File: src/rtl/mem_access_if.sv
// mem_access_if: pipeline and data-bus signals of the memory access stage
// Ports (signals):
//   in_*    EX-side record with valid/ready handshake
//   dreq_*  data-bus request, dresp_* data-bus completion
//   out_*   WB-side record with valid/ready handshake
//   out_misalign exists only when MEM_MISALIGN_CHECK_EN is defined
// Modports: slave = the stage itself, master = its surroundings
interface mem_access_if #(parameter int XLEN = 64, parameter int REGW = 5);
   logic            in_valid;
   logic            in_ready;
   logic [XLEN-1:0] in_result;
   logic [XLEN-1:0] in_wdata;
   logic            in_load;
   logic            in_store;
   logic [1:0]      in_size;
   logic            in_unsigned;
   logic [REGW-1:0] in_rd;
   logic            in_wen;
   logic            dreq_valid;
   logic            dreq_write;
   logic [XLEN-1:0] dreq_addr;
   logic [7:0]      dreq_strobe;
   logic [XLEN-1:0] dreq_wdata;
   logic            dresp_valid;
   logic [XLEN-1:0] dresp_rdata;
   logic            out_valid;
   logic            out_ready;
   logic [XLEN-1:0] out_data;
   logic [REGW-1:0] out_rd;
   logic            out_wen;
`ifdef MEM_MISALIGN_CHECK_EN
   logic            out_misalign;
   modport slave (
      input  in_valid, in_result, in_wdata, in_load, in_store, in_size, in_unsigned, in_rd, in_wen,
      input  dresp_valid, dresp_rdata, out_ready,
      output in_ready, dreq_valid, dreq_write, dreq_addr, dreq_strobe, dreq_wdata,
      output out_valid, out_data, out_rd, out_wen, out_misalign
   );
   modport master (
      output in_valid, in_result, in_wdata, in_load, in_store, in_size, in_unsigned, in_rd, in_wen,
      output dresp_valid, dresp_rdata, out_ready,
      input  in_ready, dreq_valid, dreq_write, dreq_addr, dreq_strobe, dreq_wdata,
      input  out_valid, out_data, out_rd, out_wen, out_misalign
   );
`else
   modport slave (
      input  in_valid, in_result, in_wdata, in_load, in_store, in_size, in_unsigned, in_rd, in_wen,
      input  dresp_valid, dresp_rdata, out_ready,
      output in_ready, dreq_valid, dreq_write, dreq_addr, dreq_strobe, dreq_wdata,
      output out_valid, out_data, out_rd, out_wen
   );
   modport master (
      output in_valid, in_result, in_wdata, in_load, in_store, in_size, in_unsigned, in_rd, in_wen,
      output dresp_valid, dresp_rdata, out_ready,
      input  in_ready, dreq_valid, dreq_write, dreq_addr, dreq_strobe, dreq_wdata,
      input  out_valid, out_data, out_rd, out_wen
   );
`endif
endinterface

File: src/rtl/mem_access.sv
// mem_access: memory stage issuing one bus transaction per load/store and producing a WB record
// Ports:
//   clk    rising-edge clock
//   reset  asynchronous active-high reset
//   bus    mem_access_if.slave (EX handshake, data bus, WB handshake)
// Optional feature: MEM_MISALIGN_CHECK_EN adds out_misalign and faults misaligned mem ops
module mem_access (
   input logic        clk,
   input logic        reset,
   mem_access_if.slave bus
);
   typedef enum logic [1:0] {IDLE, BUSREQ, DONE} state_t;
   state_t      state, state_n;
   logic        load_r, uns_r, mem_op, mis, accept;
   logic [1:0]  size_r;
   logic [2:0]  off_r;
   logic [7:0]  mask;
   logic [63:0] shifted, ext;
   assign mem_op = bus.in_load | bus.in_store;
   assign accept = (state == IDLE) & bus.in_valid;
   assign mask = bus.in_size == 2'd0 ? 8'h01 : bus.in_size == 2'd1 ? 8'h03 : bus.in_size == 2'd2 ? 8'h0f : 8'hff;
`ifdef MEM_MISALIGN_CHECK_EN
   assign mis = mem_op & (bus.in_size == 2'd1 ? bus.in_result[0] :
                          bus.in_size == 2'd2 ? |bus.in_result[1:0] :
                          bus.in_size == 2'd3 ? |bus.in_result[2:0] : 1'b0);
`else
   assign mis = 1'b0;
`endif
   assign shifted = bus.dresp_rdata >> {off_r, 3'b000};
   assign ext = size_r == 2'd0 ? {{56{~uns_r & shifted[7]}}, shifted[7:0]} :
                size_r == 2'd1 ? {{48{~uns_r & shifted[15]}}, shifted[15:0]} :
                size_r == 2'd2 ? {{32{~uns_r & shifted[31]}}, shifted[31:0]} : shifted;
   always_ff @(posedge clk or posedge reset)
      if (reset) state <= IDLE;
      else state <= state_n;
   always_comb begin
      state_n = state;
      bus.in_ready = state == IDLE;
      bus.dreq_valid = state == BUSREQ;
      bus.out_valid = state == DONE;
      case (state)
         IDLE:    state_n = bus.in_valid ? ((mem_op & ~mis) ? BUSREQ : DONE) : IDLE;
         BUSREQ:  state_n = bus.dresp_valid ? DONE : BUSREQ;
         DONE:    state_n = bus.out_ready ? IDLE : DONE;
         default: state_n = IDLE;
      endcase
   end
   // bus request fields are registered at accept so they hold steady through any stall
   always_ff @(posedge clk or posedge reset)
      if (reset) begin
         bus.dreq_write <= 1'b0;
         bus.dreq_addr <= '0;
         bus.dreq_strobe <= '0;
         bus.dreq_wdata <= '0;
         bus.out_data <= '0;
         bus.out_rd <= '0;
         bus.out_wen <= 1'b0;
         load_r <= 1'b0;
         uns_r <= 1'b0;
         size_r <= '0;
         off_r <= '0;
`ifdef MEM_MISALIGN_CHECK_EN
         bus.out_misalign <= 1'b0;
`endif
      end else if (accept) begin
         bus.dreq_write <= bus.in_store;
         bus.dreq_addr <= {bus.in_result[63:3], 3'b000};
         bus.dreq_strobe <= mask << bus.in_result[2:0];
         bus.dreq_wdata <= bus.in_wdata << {bus.in_result[2:0], 3'b000};
         bus.out_data <= bus.in_result;
         bus.out_rd <= bus.in_rd;
         bus.out_wen <= bus.in_wen & ~bus.in_store & ~mis;
         load_r <= bus.in_load;
         uns_r <= bus.in_unsigned;
         size_r <= bus.in_size;
         off_r <= bus.in_result[2:0];
`ifdef MEM_MISALIGN_CHECK_EN
         bus.out_misalign <= mis;
`endif
      end else if ((state == BUSREQ) & bus.dresp_valid & load_r) begin
         bus.out_data <= ext;
      end
endmodule

File: src/flat_wrapper.sv
// flat-port wrapper written by rule: the top's interface ports become plain ports
module mem_access_flat 
  (clk, reset, bus_in_valid, bus_in_result, bus_in_wdata, bus_in_load, bus_in_store, bus_in_size, bus_in_unsigned, bus_in_rd, bus_in_wen, bus_dresp_valid, bus_dresp_rdata, bus_out_ready, bus_in_ready, bus_dreq_valid, bus_dreq_write, bus_dreq_addr, bus_dreq_strobe, bus_dreq_wdata, bus_out_valid, bus_out_data, bus_out_rd, bus_out_wen);
  mem_access_if bus_i ();
  input logic clk;
  input logic reset;
  input wire logic [$bits(bus_i.in_valid)-1:0] bus_in_valid;
  input wire logic [$bits(bus_i.in_result)-1:0] bus_in_result;
  input wire logic [$bits(bus_i.in_wdata)-1:0] bus_in_wdata;
  input wire logic [$bits(bus_i.in_load)-1:0] bus_in_load;
  input wire logic [$bits(bus_i.in_store)-1:0] bus_in_store;
  input wire logic [$bits(bus_i.in_size)-1:0] bus_in_size;
  input wire logic [$bits(bus_i.in_unsigned)-1:0] bus_in_unsigned;
  input wire logic [$bits(bus_i.in_rd)-1:0] bus_in_rd;
  input wire logic [$bits(bus_i.in_wen)-1:0] bus_in_wen;
  input wire logic [$bits(bus_i.dresp_valid)-1:0] bus_dresp_valid;
  input wire logic [$bits(bus_i.dresp_rdata)-1:0] bus_dresp_rdata;
  input wire logic [$bits(bus_i.out_ready)-1:0] bus_out_ready;
  output wire logic [$bits(bus_i.in_ready)-1:0] bus_in_ready;
  output wire logic [$bits(bus_i.dreq_valid)-1:0] bus_dreq_valid;
  output wire logic [$bits(bus_i.dreq_write)-1:0] bus_dreq_write;
  output wire logic [$bits(bus_i.dreq_addr)-1:0] bus_dreq_addr;
  output wire logic [$bits(bus_i.dreq_strobe)-1:0] bus_dreq_strobe;
  output wire logic [$bits(bus_i.dreq_wdata)-1:0] bus_dreq_wdata;
  output wire logic [$bits(bus_i.out_valid)-1:0] bus_out_valid;
  output wire logic [$bits(bus_i.out_data)-1:0] bus_out_data;
  output wire logic [$bits(bus_i.out_rd)-1:0] bus_out_rd;
  output wire logic [$bits(bus_i.out_wen)-1:0] bus_out_wen;
  assign bus_i.in_valid = bus_in_valid;
  assign bus_i.in_result = bus_in_result;
  assign bus_i.in_wdata = bus_in_wdata;
  assign bus_i.in_load = bus_in_load;
  assign bus_i.in_store = bus_in_store;
  assign bus_i.in_size = bus_in_size;
  assign bus_i.in_unsigned = bus_in_unsigned;
  assign bus_i.in_rd = bus_in_rd;
  assign bus_i.in_wen = bus_in_wen;
  assign bus_i.dresp_valid = bus_dresp_valid;
  assign bus_i.dresp_rdata = bus_dresp_rdata;
  assign bus_i.out_ready = bus_out_ready;
  assign bus_in_ready = bus_i.in_ready;
  assign bus_dreq_valid = bus_i.dreq_valid;
  assign bus_dreq_write = bus_i.dreq_write;
  assign bus_dreq_addr = bus_i.dreq_addr;
  assign bus_dreq_strobe = bus_i.dreq_strobe;
  assign bus_dreq_wdata = bus_i.dreq_wdata;
  assign bus_out_valid = bus_i.out_valid;
  assign bus_out_data = bus_i.out_data;
  assign bus_out_rd = bus_i.out_rd;
  assign bus_out_wen = bus_i.out_wen;
  mem_access u_core (.clk(clk), .reset(reset), .bus(bus_i));
endmodule
File: config.mk
export PLATFORM = ihp-sg13g2
export DESIGN_NAME = mem_access_flat
export DESIGN_NICKNAME = d
export VERILOG_FILES = /design/src/rtl/mem_access_if.sv /design/src/rtl/mem_access.sv /design/src/flat_wrapper.sv
export SDC_FILE = /design/constraint.sdc
export NUM_CORES = 1
export LEC_CHECK = 0
export BUFFER_PORTS_ARGS = -buffer_cell sg13g2_buf_2
export CELL_PAD_IN_SITES_DETAIL_PLACEMENT = 1
export CELL_PAD_IN_SITES_GLOBAL_PLACEMENT = 1
export CORE_UTILIZATION = 36
export CTS_BUF_LIST = sg13g2_buf_4 sg13g2_buf_8
export DETAILED_ROUTE_END_ITERATION = 8
export PLACE_DENSITY = 0.83
export SLEW_MARGIN = 15
export SYNTH_ARGS = -nofsm -noshare
export SYNTH_HDL_FRONTEND = slang
export SYNTH_SLANG_ARGS = --single-unit
File: constraint.sdc
create_clock -name clk -period 11.4 [get_ports clk]
set_clock_uncertainty 0.1 [all_clocks]
set_input_delay 2.28 -clock clk [delete_from_list [all_inputs] [get_ports clk]]
set_output_delay 2.28 -clock clk [all_outputs]
set_load 0.1 [all_outputs]
==> run_results.csv, run 1 <==
group,metric,value,unit
outcome,status,"completed",
critical_path,critPathRequiredTime,11440,ps
clock_network,ctsResizeCount,0,
sta,fanout_violations,0,
critical_path,worst_ep_arrival_time,3960,ps
final_layout,multi_input_area,9910,sq um
synth,synthMuxAreaShare,18.1,%
floorplanning,die_w,279,um
final_layout,final_net_count,1932,
floorplanning,start_util,36.5,%
global_routing,grt_max_degree,9,
critical_path,worst-setup-path-type,"in -> reg",
clock_network,clockRootBuffer,"buf_8",
clock_network,ctsHoldBuffers,0,
routing,drt_iter0_markers,812,
clock_network,cts_buffers,32,
placement,placed_cells,1690,
floorplanning,io_pins,418,
final_layout,areaGrowthSynthToFinish,22.4,%
final_layout,instances_no_fill,1726,
power_and_ir_drop,design_power_total,4.35,mW
sta,fin_tns_setup,0,ps
sta,slew_headroom,80.2,%
synth,synthSimpleGateAreaFrac,12.1,%
synth,synth_xor_area_share,0,%
synth,synth_top_area_share,48.5,%
global_routing,grt_pass1_wl,98000,um
sta,worst-slew-pin-transition,497,ps
power_and_ir_drop,leakagePower,2040,nW
clock_network,clockBufferDepth,3,
synth,yosysTopAreaCell,"dfrbpq_1",
sta,slew_viol_final,0,
final_layout,regArea,10400,sq um
placement,portBuffers,414,
synth,yosysWarnings,1,
global_routing,track_usage,11.1,%
critical_path,endpoint_kind,"flip-flop",
routing,detail_route.wl_per_cell,40.1,um
synth,synth_top_flop_cell,"dfrbpq_1",
routing,wl,69200,um
routing,drt-vias-per-instance,6.62,
synth,synth_area,21500,sq um
global_routing,antenna_found_initial,0,
placement,place_congestion,0.610,
sta,setup-violations-final,0,
final_layout,filler_cell_count,4063,
clock_network,cts_max_level,2,
floorplanning,placementRows,64,
synth,synth_area_leaders,"dfrbpq_1, mux2_1, a22oi_1",
critical_path,critPathMaxFanout,8,
synth,ys_ff_latch,213,
synth,synth_comb_area_leader,"multiplexers",
floorplanning,nWellTaps,0,
final_layout,final_layout_size_suffix_gt1_share,26.4,%
synth,syn_area_per_cell,17.8,sq um
final_layout,mostFrequentLayoutCells,"buf_2, dfrbpq_1, buf_1, mux2_1, nand2_1",
clock_network,clk_pin_slew_worst_paths,30,ps
floorplanning,coreArea,59000,sq um
clock_network,cts_setup_buffers,0,
routing,via_count,11400,
floorplanning,die_y,279,um
synth,syn_inst,1212,
critical_path,crit_path_start_kind,"input pin",
worst_hold_path,hold_path.class,"reg -> reg",
synth,ys_types,30,
clock_network,cts.sinks,213,
sta,min_period_over_period,34.4,%
global_routing,grt_pass1_vias,12000,
sta,hold_violations,0,
clock_network,cts_tree,"built",
final_layout,layout_commonest_cell,"buf_2",
flow_run,cap_viol_max_count,0,
global_routing,overflow,0,
critical_path,rrSetupSlack,8980,ps
floorplanning,die_area,78100,sq um
sta,max_freq,255,MHz
sta,period_needed,3920,ps
routing,ant_nets,0,
power_and_ir_drop,power_density,165,nW/um^2
sta,rsz0062_at_grt,"false",
final_layout,diodes,0,
placement,dp_hpwl,58300,um
routing,drt_pass1_iterations,4,
routing,drc,0,
synth,synth_compound_area_share,15.8,%
synth,yosysSeqAreaShare,48.5,%
clock_network,clk_latency,280,ps
power_and_ir_drop,ir_drop,0.00369,V
[routing by layer]
| layer | wire length (um) | part of all wire, % | track usage, % | up-vias |
|---|---|---|---|---|
| Metal4 | 2040 | 2.9 | 0.298 | 2 |
| Metal2 | 34500 | 50 | 26.3 | 5631 |
| Metal3 | 32700 | 47 | 18.5 | 260 |
| Metal5 | 12 | 0.017 | 0 | - |
| Metal1 | - | - | - | 5526 |
[layout make-up]
type | instances | area share [%]
clock buffers | 33 | 2.95
clock inverters | 3 | 0.0620
repair buffers | 582 | 18.9
flip-flops and latches | 213 | 39.6
inverters | 38 | 0.785
multi-input cells | 854 | 37.6
tie cells | 3 | 0.0826
[power by group]
part           total [mW]  switching [mW]  internal [mW]
logic                2.30            1.73          0.564
registers            1.64           0.152           1.49
clock network       0.406           0.190          0.214
total                4.35            2.07           2.27
[logic make-up after synthesis]
kind of cell / Yosys count
muxes: 188
and+or+nand+nor: 322
DFF: 213
AOI/OAI and AO/OA: 344
buffers and inverters: 144
other: 1
[cells in the mapped netlist, types with 2 or more instances]
master    number
a21o_1        16
a21oi_1       88
a221oi_1       2
a22oi_1      120
and2_1        35
buf_1         73
buf_2         24
buf_4          3
buf_8          5
dfrbpq_1     213
inv_1         38
mux2_1       163
mux4_1        24
nand2_1      161
nand2b_1      21
nand3_1        5
nor2_1        49
nor2b_1       12
nor3_1        19
nor4_2         4
o21ai_1      117
or2_1         12
[final timing paths]
check / startpoint / to / cells past startpoint
max: bus_dresp_valid / u_core.bus.out_data[36]$_DFFE_PP0P_ / 9
min: u_core.bus.dreq_wdata[20]$_DFFE_PP0P_ / u_core.bus.dreq_wdata[20]$_DFFE_PP0P_ / 2
max reg2reg: u_core.off_r[1]$_DFFE_PP0P_ / u_core.bus.out_data[11]$_DFFE_PP0P_ / 10
min reg2reg: u_core.bus.dreq_wdata[20]$_DFFE_PP0P_ / u_core.bus.dreq_wdata[20]$_DFFE_PP0P_ / 2
max in group asynchronous: reset / u_core.bus.dreq_addr[36]$_DFFE_PP0P_ / 7
min in group asynchronous: reset / u_core.bus.dreq_write$_DFFE_PP0P_ / 2
[state kept, by name, indices dropped and copies added (netlist names)]
signal                  count
u_core.bus.out_rd           5
u_core.bus.dreq_addr       61
u_core.uns_r                1
u_core.state                2
u_core.bus.out_data        64
u_core.load_r               1
u_core.bus.dreq_wdata      64
u_core.bus.dreq_write       1
u_core.bus.out_wen          1
u_core.size_r               2
u_core.off_r                3
u_core.bus.dreq_strobe      8
[worst max-delay path: stages]
cell	delay (ps)
buf_2	80
nand3_1	110
a21oi_1	320
buf_1	300
buf_1	280
buf_1	200
buf_1	200
o21ai_1	90
a22oi_1	90
[metrics by stage]
step / worst slack (ps) / utilization [%] / hold WS (ps) / cell area, sq um
CTS: 7510 / 44.7 / 193 / 26300
finish: 7480 / 44.7 / 188 / 26300
floorplan: 5200 / - / 210 / 21500
global route: 7370 / 44.7 / 205 / 26300
detailed placement: 7220 / 43.3 / 183 / 25600
global placement: 7310 / 43.3 / 174 / 25600
(Power assumes the default switching activity.)
==> run 2: changes to the inputs <==
==> constraint.sdc (replaced) <==
create_clock -name clk -period 4.1 [get_ports clk]
set_clock_uncertainty 0.1 [all_clocks]
set_input_delay 0.82 -clock clk [delete_from_list [all_inputs] [get_ports clk]]
set_output_delay 0.82 -clock clk [all_outputs]
set_load 0.1 [all_outputs]
==> run_results.csv, run 2 (same netlist as run 1, synthesis figures left out) <==
group,metric,value,unit
critical_path,cpMaxStageDelayCell,"a221oi_1",
sta,slew_viol_final,0,
placement,portBuffers,414,
placement,place_congestion,0.612,
final_layout,areaGrowthSynthToFinish,22.6,%
sta,worst-slew-pin-transition,504,ps
final_layout,final_util,44.7,%
clock_network,ctsHoldBuffers,0,
clock_network,clk_latency,280,ps
power_and_ir_drop,design_power_total,12.1,mW
power_and_ir_drop,power_density,459,nW/um^2
critical_path,critPathMaxFanout,8,
floorplanning,placementRows,64,
global_routing,antenna_found_initial,0,
routing,wl_metal2,35100,um
critical_path,worst_ep_arrival_time,2230,ps
global_routing,grt_pass1_vias,12100,
final_layout,multi_input_area,9910,sq um
routing,drt_pass1_iterations,5,
final_layout,filler_cell_count,4117,
worst_hold_path,hold_path.class,"reg -> reg",
sta,rsz0062_at_grt,"false",
outcome,status,"completed",
floorplanning,die_area,78100,sq um
global_routing,overflow,0,
sta,fanout_violations,0,
clock_network,clockRootBuffer,"buf_8",
placement,dp_hpwl,59300,um
final_layout,regArea,10400,sq um
global_routing,track_usage,11.2,%
power_and_ir_drop,leakagePower,2030,nW
critical_path,critPathRequiredTime,4140,ps
sta,hold_violations,0,
global_routing,grt_pass1_wl,99000,um
routing,drt-vias-per-instance,6.62,
critical_path,rrSetupSlack,2020,ps
critical_path,crit_top_cell,"buf_1",
sta,setup-violations-final,0,
routing,drt_iter0_markers,800,
final_layout,mostFrequentLayoutCells,"buf_2, dfrbpq_1, buf_1, mux2_1, nand2_1",
routing,via_count,11400,
routing,top_layer_used,"Metal4",
sta,slew_headroom,79.9,%
routing,drc,0,
sta,fin_tns_setup,0,ps
routing,detail_route.wl_per_cell,40.5,um
final_layout,layout_commonest_cell,"buf_2",
routing,wl,69900,um
routing,dr_wl_metal4,2450,um
final_layout,final_net_count,1934,
floorplanning,die_w,279,um
placement,place_ws,1630,ps
floorplanning,nWellTaps,0,
clock_network,cts_max_level,2,
clock_network,cts_setup_buffers,0,
clock_network,cts_tree,"built",
floorplanning,die_y,279,um
floorplanning,io_pins,418,
sta,min_period_over_period,53.3,%
final_layout,final_cell_area,26400,sq um
final_layout,diodes,0,
critical_path,worst-setup-path-type,"in -> reg",
critical_path,cp_cell_sequence,"buf_2, mux2_2, mux4_1, a21o_1, a221oi_1, buf_1, buf_1, a22oi_1",
critical_path,worst_path_largest_cell_delay,250,ps
clock_network,cts_buffers,32,
final_layout,reg_top3,"u_core.bus.dreq_wdata (64), u_core.bus.out_data (64), u_core.bus.dreq_addr (61)",
sta,max_freq,457,MHz
clock_network,cts.sinks,213,
clock_network,clockBufferDepth,3,
global_routing,grt_max_degree,9,
power_and_ir_drop,ir_drop,0.00909,V
critical_path,crit_path_start_kind,"input pin",
clock_network,ctsResizeCount,0,
sta,period_needed,2190,ps
critical_path,endpoint_kind,"flip-flop",
routing,route.metal3.wl,32400,um
flow_run,cap_viol_max_count,0,
sta,fin_ws,1910,ps
final_layout,final_layout_size_suffix_gt1_share,26.7,%
clock_network,clk_pin_slew_worst_paths,30,ps
placement,dpl-instance-area,25600,sq um
floorplanning,start_util,36.5,%
floorplanning,coreArea,59000,sq um
routing,ant_nets,0,
## run 2: changes by cell type in the layout (fill, tap and decap cells not counted), sizes merged
cell and change:
buf +2
## run 2: worst max-delay path: cells and delay by family
kind                   cells  cell delay (ps)
AO/OA/AOI/OAI              3              490
buffers and inverters      3              530
multiplexers               2              380
## run 2: path summary, 6_finish.rpt
kind	start	to	depth (start not counted)
worst max-delay path	bus_dresp_rdata[63]	u_core.bus.out_data[36]$_DFFE_PP0P_	8
worst min-delay path	u_core.bus.out_wen$_DFFE_PP0P_	u_core.bus.out_wen$_DFFE_PP0P_	2
worst max register to register	u_core.off_r[1]$_DFFE_PP0P_	u_core.bus.out_data[6]$_DFFE_PP0P_	8
worst min register to register	u_core.bus.out_wen$_DFFE_PP0P_	u_core.bus.out_wen$_DFFE_PP0P_	2
max in group asynchronous	reset	u_core.bus.dreq_addr[31]$_DFFE_PP0P_	7
min in group asynchronous	reset	u_core.bus.dreq_strobe[0]$_DFFE_PP0P_	2
## run 2: area by class of cell
| cell class | instances | share of cell area (%) |
|---|---|---|
| Clock buffer | 33 | 2.95 |
| Clock inverter | 3 | 0.0619 |
| Inverter | 38 | 0.791 |
| Multi-Input combinational cell | 854 | 37.6 |
| Sequential cell | 213 | 39.6 |
| Tie cell | 3 | 0.0826 |
| Timing Repair Buffer | 584 | 19.0 |
## run 2: metrics by stage
stage | cells | hold slack, ps
floorplan | 1214 | 210
global placement | 1692 | 172
detailed placement | 1692 | 182
CTS | 1728 | 192
global route | 1728 | 208
finish | 1728 | 189
## run 2: metal layers
layer   track usage, %  vias to the layer above
Metal5               0                        -
Metal1               -                     5544
Metal3            18.4                      341
Metal2            27.1                     5555
Metal4           0.320                        0
## run 2: where the power goes
part	internal, mW	switching (mW)
clock network	0.595	0.535
registers	4.15	0.402
logic	1.57	4.85
==> run 3: changes to the inputs <==
--- a/config.mk
+++ b/config.mk
@@ -5,13 +5,14 @@
 export SDC_FILE = /design/constraint.sdc
 export NUM_CORES = 1
 export LEC_CHECK = 0
+export ABC_AREA = 1
 export BUFFER_PORTS_ARGS = -buffer_cell sg13g2_buf_2
 export CELL_PAD_IN_SITES_DETAIL_PLACEMENT = 1
 export CELL_PAD_IN_SITES_GLOBAL_PLACEMENT = 1
 export CORE_UTILIZATION = 36
 export CTS_BUF_LIST = sg13g2_buf_4 sg13g2_buf_8
 export DETAILED_ROUTE_END_ITERATION = 8
-export PLACE_DENSITY = 0.83
+export PLACE_DENSITY = 0.88
 export SLEW_MARGIN = 15
 export SYNTH_ARGS = -nofsm -noshare
 export SYNTH_HDL_FRONTEND = slang
==> constraint.sdc (replaced) <==
create_clock -name clk -period 2 [get_ports clk]
set_clock_uncertainty 0.1 [all_clocks]
set_input_delay 0.4 -clock clk [delete_from_list [all_inputs] [get_ports clk]]
set_output_delay 0.4 -clock clk [all_outputs]
set_load 0.1 [all_outputs]
==> run_results.csv, run 3 <==
group,metric,value,unit
routing,ant_nets,0,
power_and_ir_drop,combPwrFrac,53.9,%
synth,yosysMostFrequentCell,"nand2_1",
synth,synth_top_flop_cell,"dfrbpq_1",
synth,ys_ff_latch,213,
flow_run,cap_viol_max_count,0,
synth,yosysWarnings,1,
synth,synthTopCellsByCount,"nand2_1, dfrbpq_1, nor2_1",
clock_network,ctsResizeCount,0,
final_layout,final_cell_area,28000,sq um
final_layout,layout_commonest_cell,"buf_2",
final_layout,areaGrowthSynthToFinish,22.0,%
critical_path,worst_ep_arrival_time,1860,ps
sta,min_period_over_period,90.3,%
critical_path,rr_worst_depth,11,
floorplanning,io_pins,418,
final_layout,reg_top3,"u_core.bus.dreq_wdata (64), u_core.bus.out_data (64), u_core.bus.dreq_addr (61)",
final_layout,final_net_count,2466,
critical_path,worst-setup-path-type,"reg -> reg",
floorplanning,nWellTaps,0,
clock_network,clk_pin_slew_worst_paths,40,ps
placement,dp_hpwl,66200,um
worst_hold_path,hold_path.class,"reg -> reg",
synth,yosysTopAreaCell,"dfrbpq_1",
critical_path,r2r-end,"u_core.bus.out_data[46]$_DFFE_PP0P_",
floorplanning,coreArea,62900,sq um
final_layout,final_layout_size_suffix_gt1_share,22.2,%
routing,detail_route.wl_per_cell,34.2,um
sta,period_needed,1810,ps
sta,slew_viol_final,0,
synth,synth_top_area_share,45.5,%
synth,ys_types,26,
sta,hold_violations,0,
power_and_ir_drop,pwr-share-clk,9.5,%
synth,syn_inst,1693,
routing,via_count,13800,
placement,dpl-instance-area,27200,sq um
power_and_ir_drop,power_density,900,nW/um^2
global_routing,antenna_found_initial,0,
global_routing,overflow,0,
routing,drt_pass1_iterations,5,
worst_hold_path,hold_end,"u_core.bus.dreq_addr[24]$_DFFE_PP0P_",
sta,fanout_violations,0,
worst_hold_path,hold-path-cell-count,2,
clock_network,clockBufferDepth,3,
power_and_ir_drop,p_int,12.6,mW
routing,drt_iter0_markers,988,
sta,rsz0062_at_grt,"false",
clock_network,clk_latency,280,ps
clock_network,cts_max_level,2,
floorplanning,start_util,36.5,%
clock_network,cts_setup_buffers,0,
global_routing,grt_pass1_vias,14300,
clock_network,cts_tree,"built",
synth,synth_area_leaders,"dfrbpq_1, nand2_1, a21oi_1",
floorplanning,die_area,82700,sq um
synth,syn_area_per_cell,13.6,sq um
critical_path,crit_path_start_kind,"flip-flop",
power_and_ir_drop,p_sw_share,49.9,%
synth,synth_area,23000,sq um
clock_network,clockRootBuffer,"buf_8",
floorplanning,die_w,288,um
worst_hold_path,min_from,"u_core.bus.dreq_addr[24]$_DFFE_PP0P_",
routing,drc,0,
power_and_ir_drop,p_seq_share,36.6,%
routing,wl,77400,um
sta,max_freq,554,MHz
sta,fin_tns_setup,0,ps
placement,portBuffers,414,
power_and_ir_drop,p_sw,12.6,mW
floorplanning,placementRows,66,
critical_path,endpoint_kind,"flip-flop",
synth,yosysSeqAreaShare,45.5,%
placement,place_congestion,0.621,
final_layout,mostFrequentLayoutCells,"buf_2, nand2_1, dfrbpq_1, buf_1, nor2_1",
clock_network,cts_buffers,33,
sta,worst-slew-pin-transition,465,ps
global_routing,track_usage,11.8,%
critical_path,critPathRequiredTime,2060,ps
critical_path,timing.rr.start,"u_core.off_r[0]$_DFFE_PP0P_",
sta,slew_headroom,81.5,%
global_routing,grt_pass1_wl,111000,um
global_routing,grt_max_degree,9,
final_layout,diodes,0,
power_and_ir_drop,ir_drop,0.0164,V
floorplanning,die_y,288,um
critical_path,critPathMaxFanout,8,
power_and_ir_drop,leakagePower,2080,nW
outcome,status,"completed",
routing,drt-vias-per-instance,6.11,
clock_network,cts.sinks,213,
critical_path,rrSetupSlack,190,ps
sta,setup-violations-final,0,
clock_network,ctsHoldBuffers,0,
## run 3: power groups by stage
stage / combinational (mW) / clock (mW) / sequential (mW)
2_1_floorplan: 4.42 / 0 / 15.0
6_report: 13.6 / 2.39 / 9.23
5_1_grt: 14.4 / 2.55 / 9.37
3_3_place_gp: 13.3 / 0 / 9.21
3_5_place_dp: 13.6 / 0 / 9.25
4_1_cts: 13.6 / 2.39 / 9.22
## run 3: cells by family after synthesis
logic type / synth area share [%]
simple gates: 26.1
compound gates: 16.6
mux: 1.42
flops: 45.5
other cells: 0.0316
buf+inv: 10.3
## run 3: per-layer routing
metal | vias up | routed length [um] | global-route usage (%)
Metal1 | 6802 | - | -
Metal2 | 6620 | 38700 | 28.9
Metal3 | 374 | 35600 | 19.0
Metal4 | 12 | 2990 | 0.343
Metal5 | - | 101 | 0
## run 3: area by class of cell
cell class	count	area (sq um)
fill	4740	34900
clock inverter	3	25.4
sequential	213	10400
clock buffer	34	802
timing repair buffer	655	5670
inverter	162	914
multi-input combinational	1190	10100
tie	3	21.8
## run 3: metrics by stage
stage | hold slack (ps) | cells | worst slack (ps) | utilization, % | total power, mW
6_report | 190 | 2260 | 195 | 44.6 | 25.2
5_1_grt | 166 | 2260 | 44.2 | 44.6 | 26.3
4_1_cts | 173 | 2260 | 211 | 44.6 | 25.2
3_5_place_dp | 181 | 2223 | 98.0 | 43.2 | 22.8
3_3_place_gp | 178 | 2223 | 148 | 43.2 | 22.5
2_1_floorplan | 189 | 1695 | 221 | - | 19.4
## run 3: worst max path at each step
stage | from | depth (start not counted) | end | slack (ps)
6_report | u_core.off_r[0]$_DFFE_PP0P_ | 11 | u_core.bus.out_data[46]$_DFFE_PP0P_ | 190
5_1_grt | u_core.off_r[0]$_DFFE_PP0P_ | 11 | u_core.bus.out_data[46]$_DFFE_PP0P_ | 40
3_5_place_dp | bus_dresp_valid | 8 | u_core.bus.out_data[9]$_DFFE_PP0P_ | 100
3_3_place_gp | bus_dresp_valid | 8 | u_core.bus.out_data[9]$_DFFE_PP0P_ | 150
4_1_cts | u_core.off_r[0]$_DFFE_PP0P_ | 11 | u_core.bus.out_data[46]$_DFFE_PP0P_ | 210
2_1_floorplan | u_core.state[0]$_DFF_PP0_ | 9 | u_core.bus.out_data[21]$_DFFE_PP0P_ | 220
## run 3: worst max-delay path, stage by stage (launching register included)
cell	delay, ps
dfrbpq_1	340
buf_2	190
buf_1	120
nor3_1	70
nand2_1	40
nand2_1	170
buf_1	160
buf_1	140
a21oi_1	100
nand3_1	140
nand2_1	70
nand2_1	50
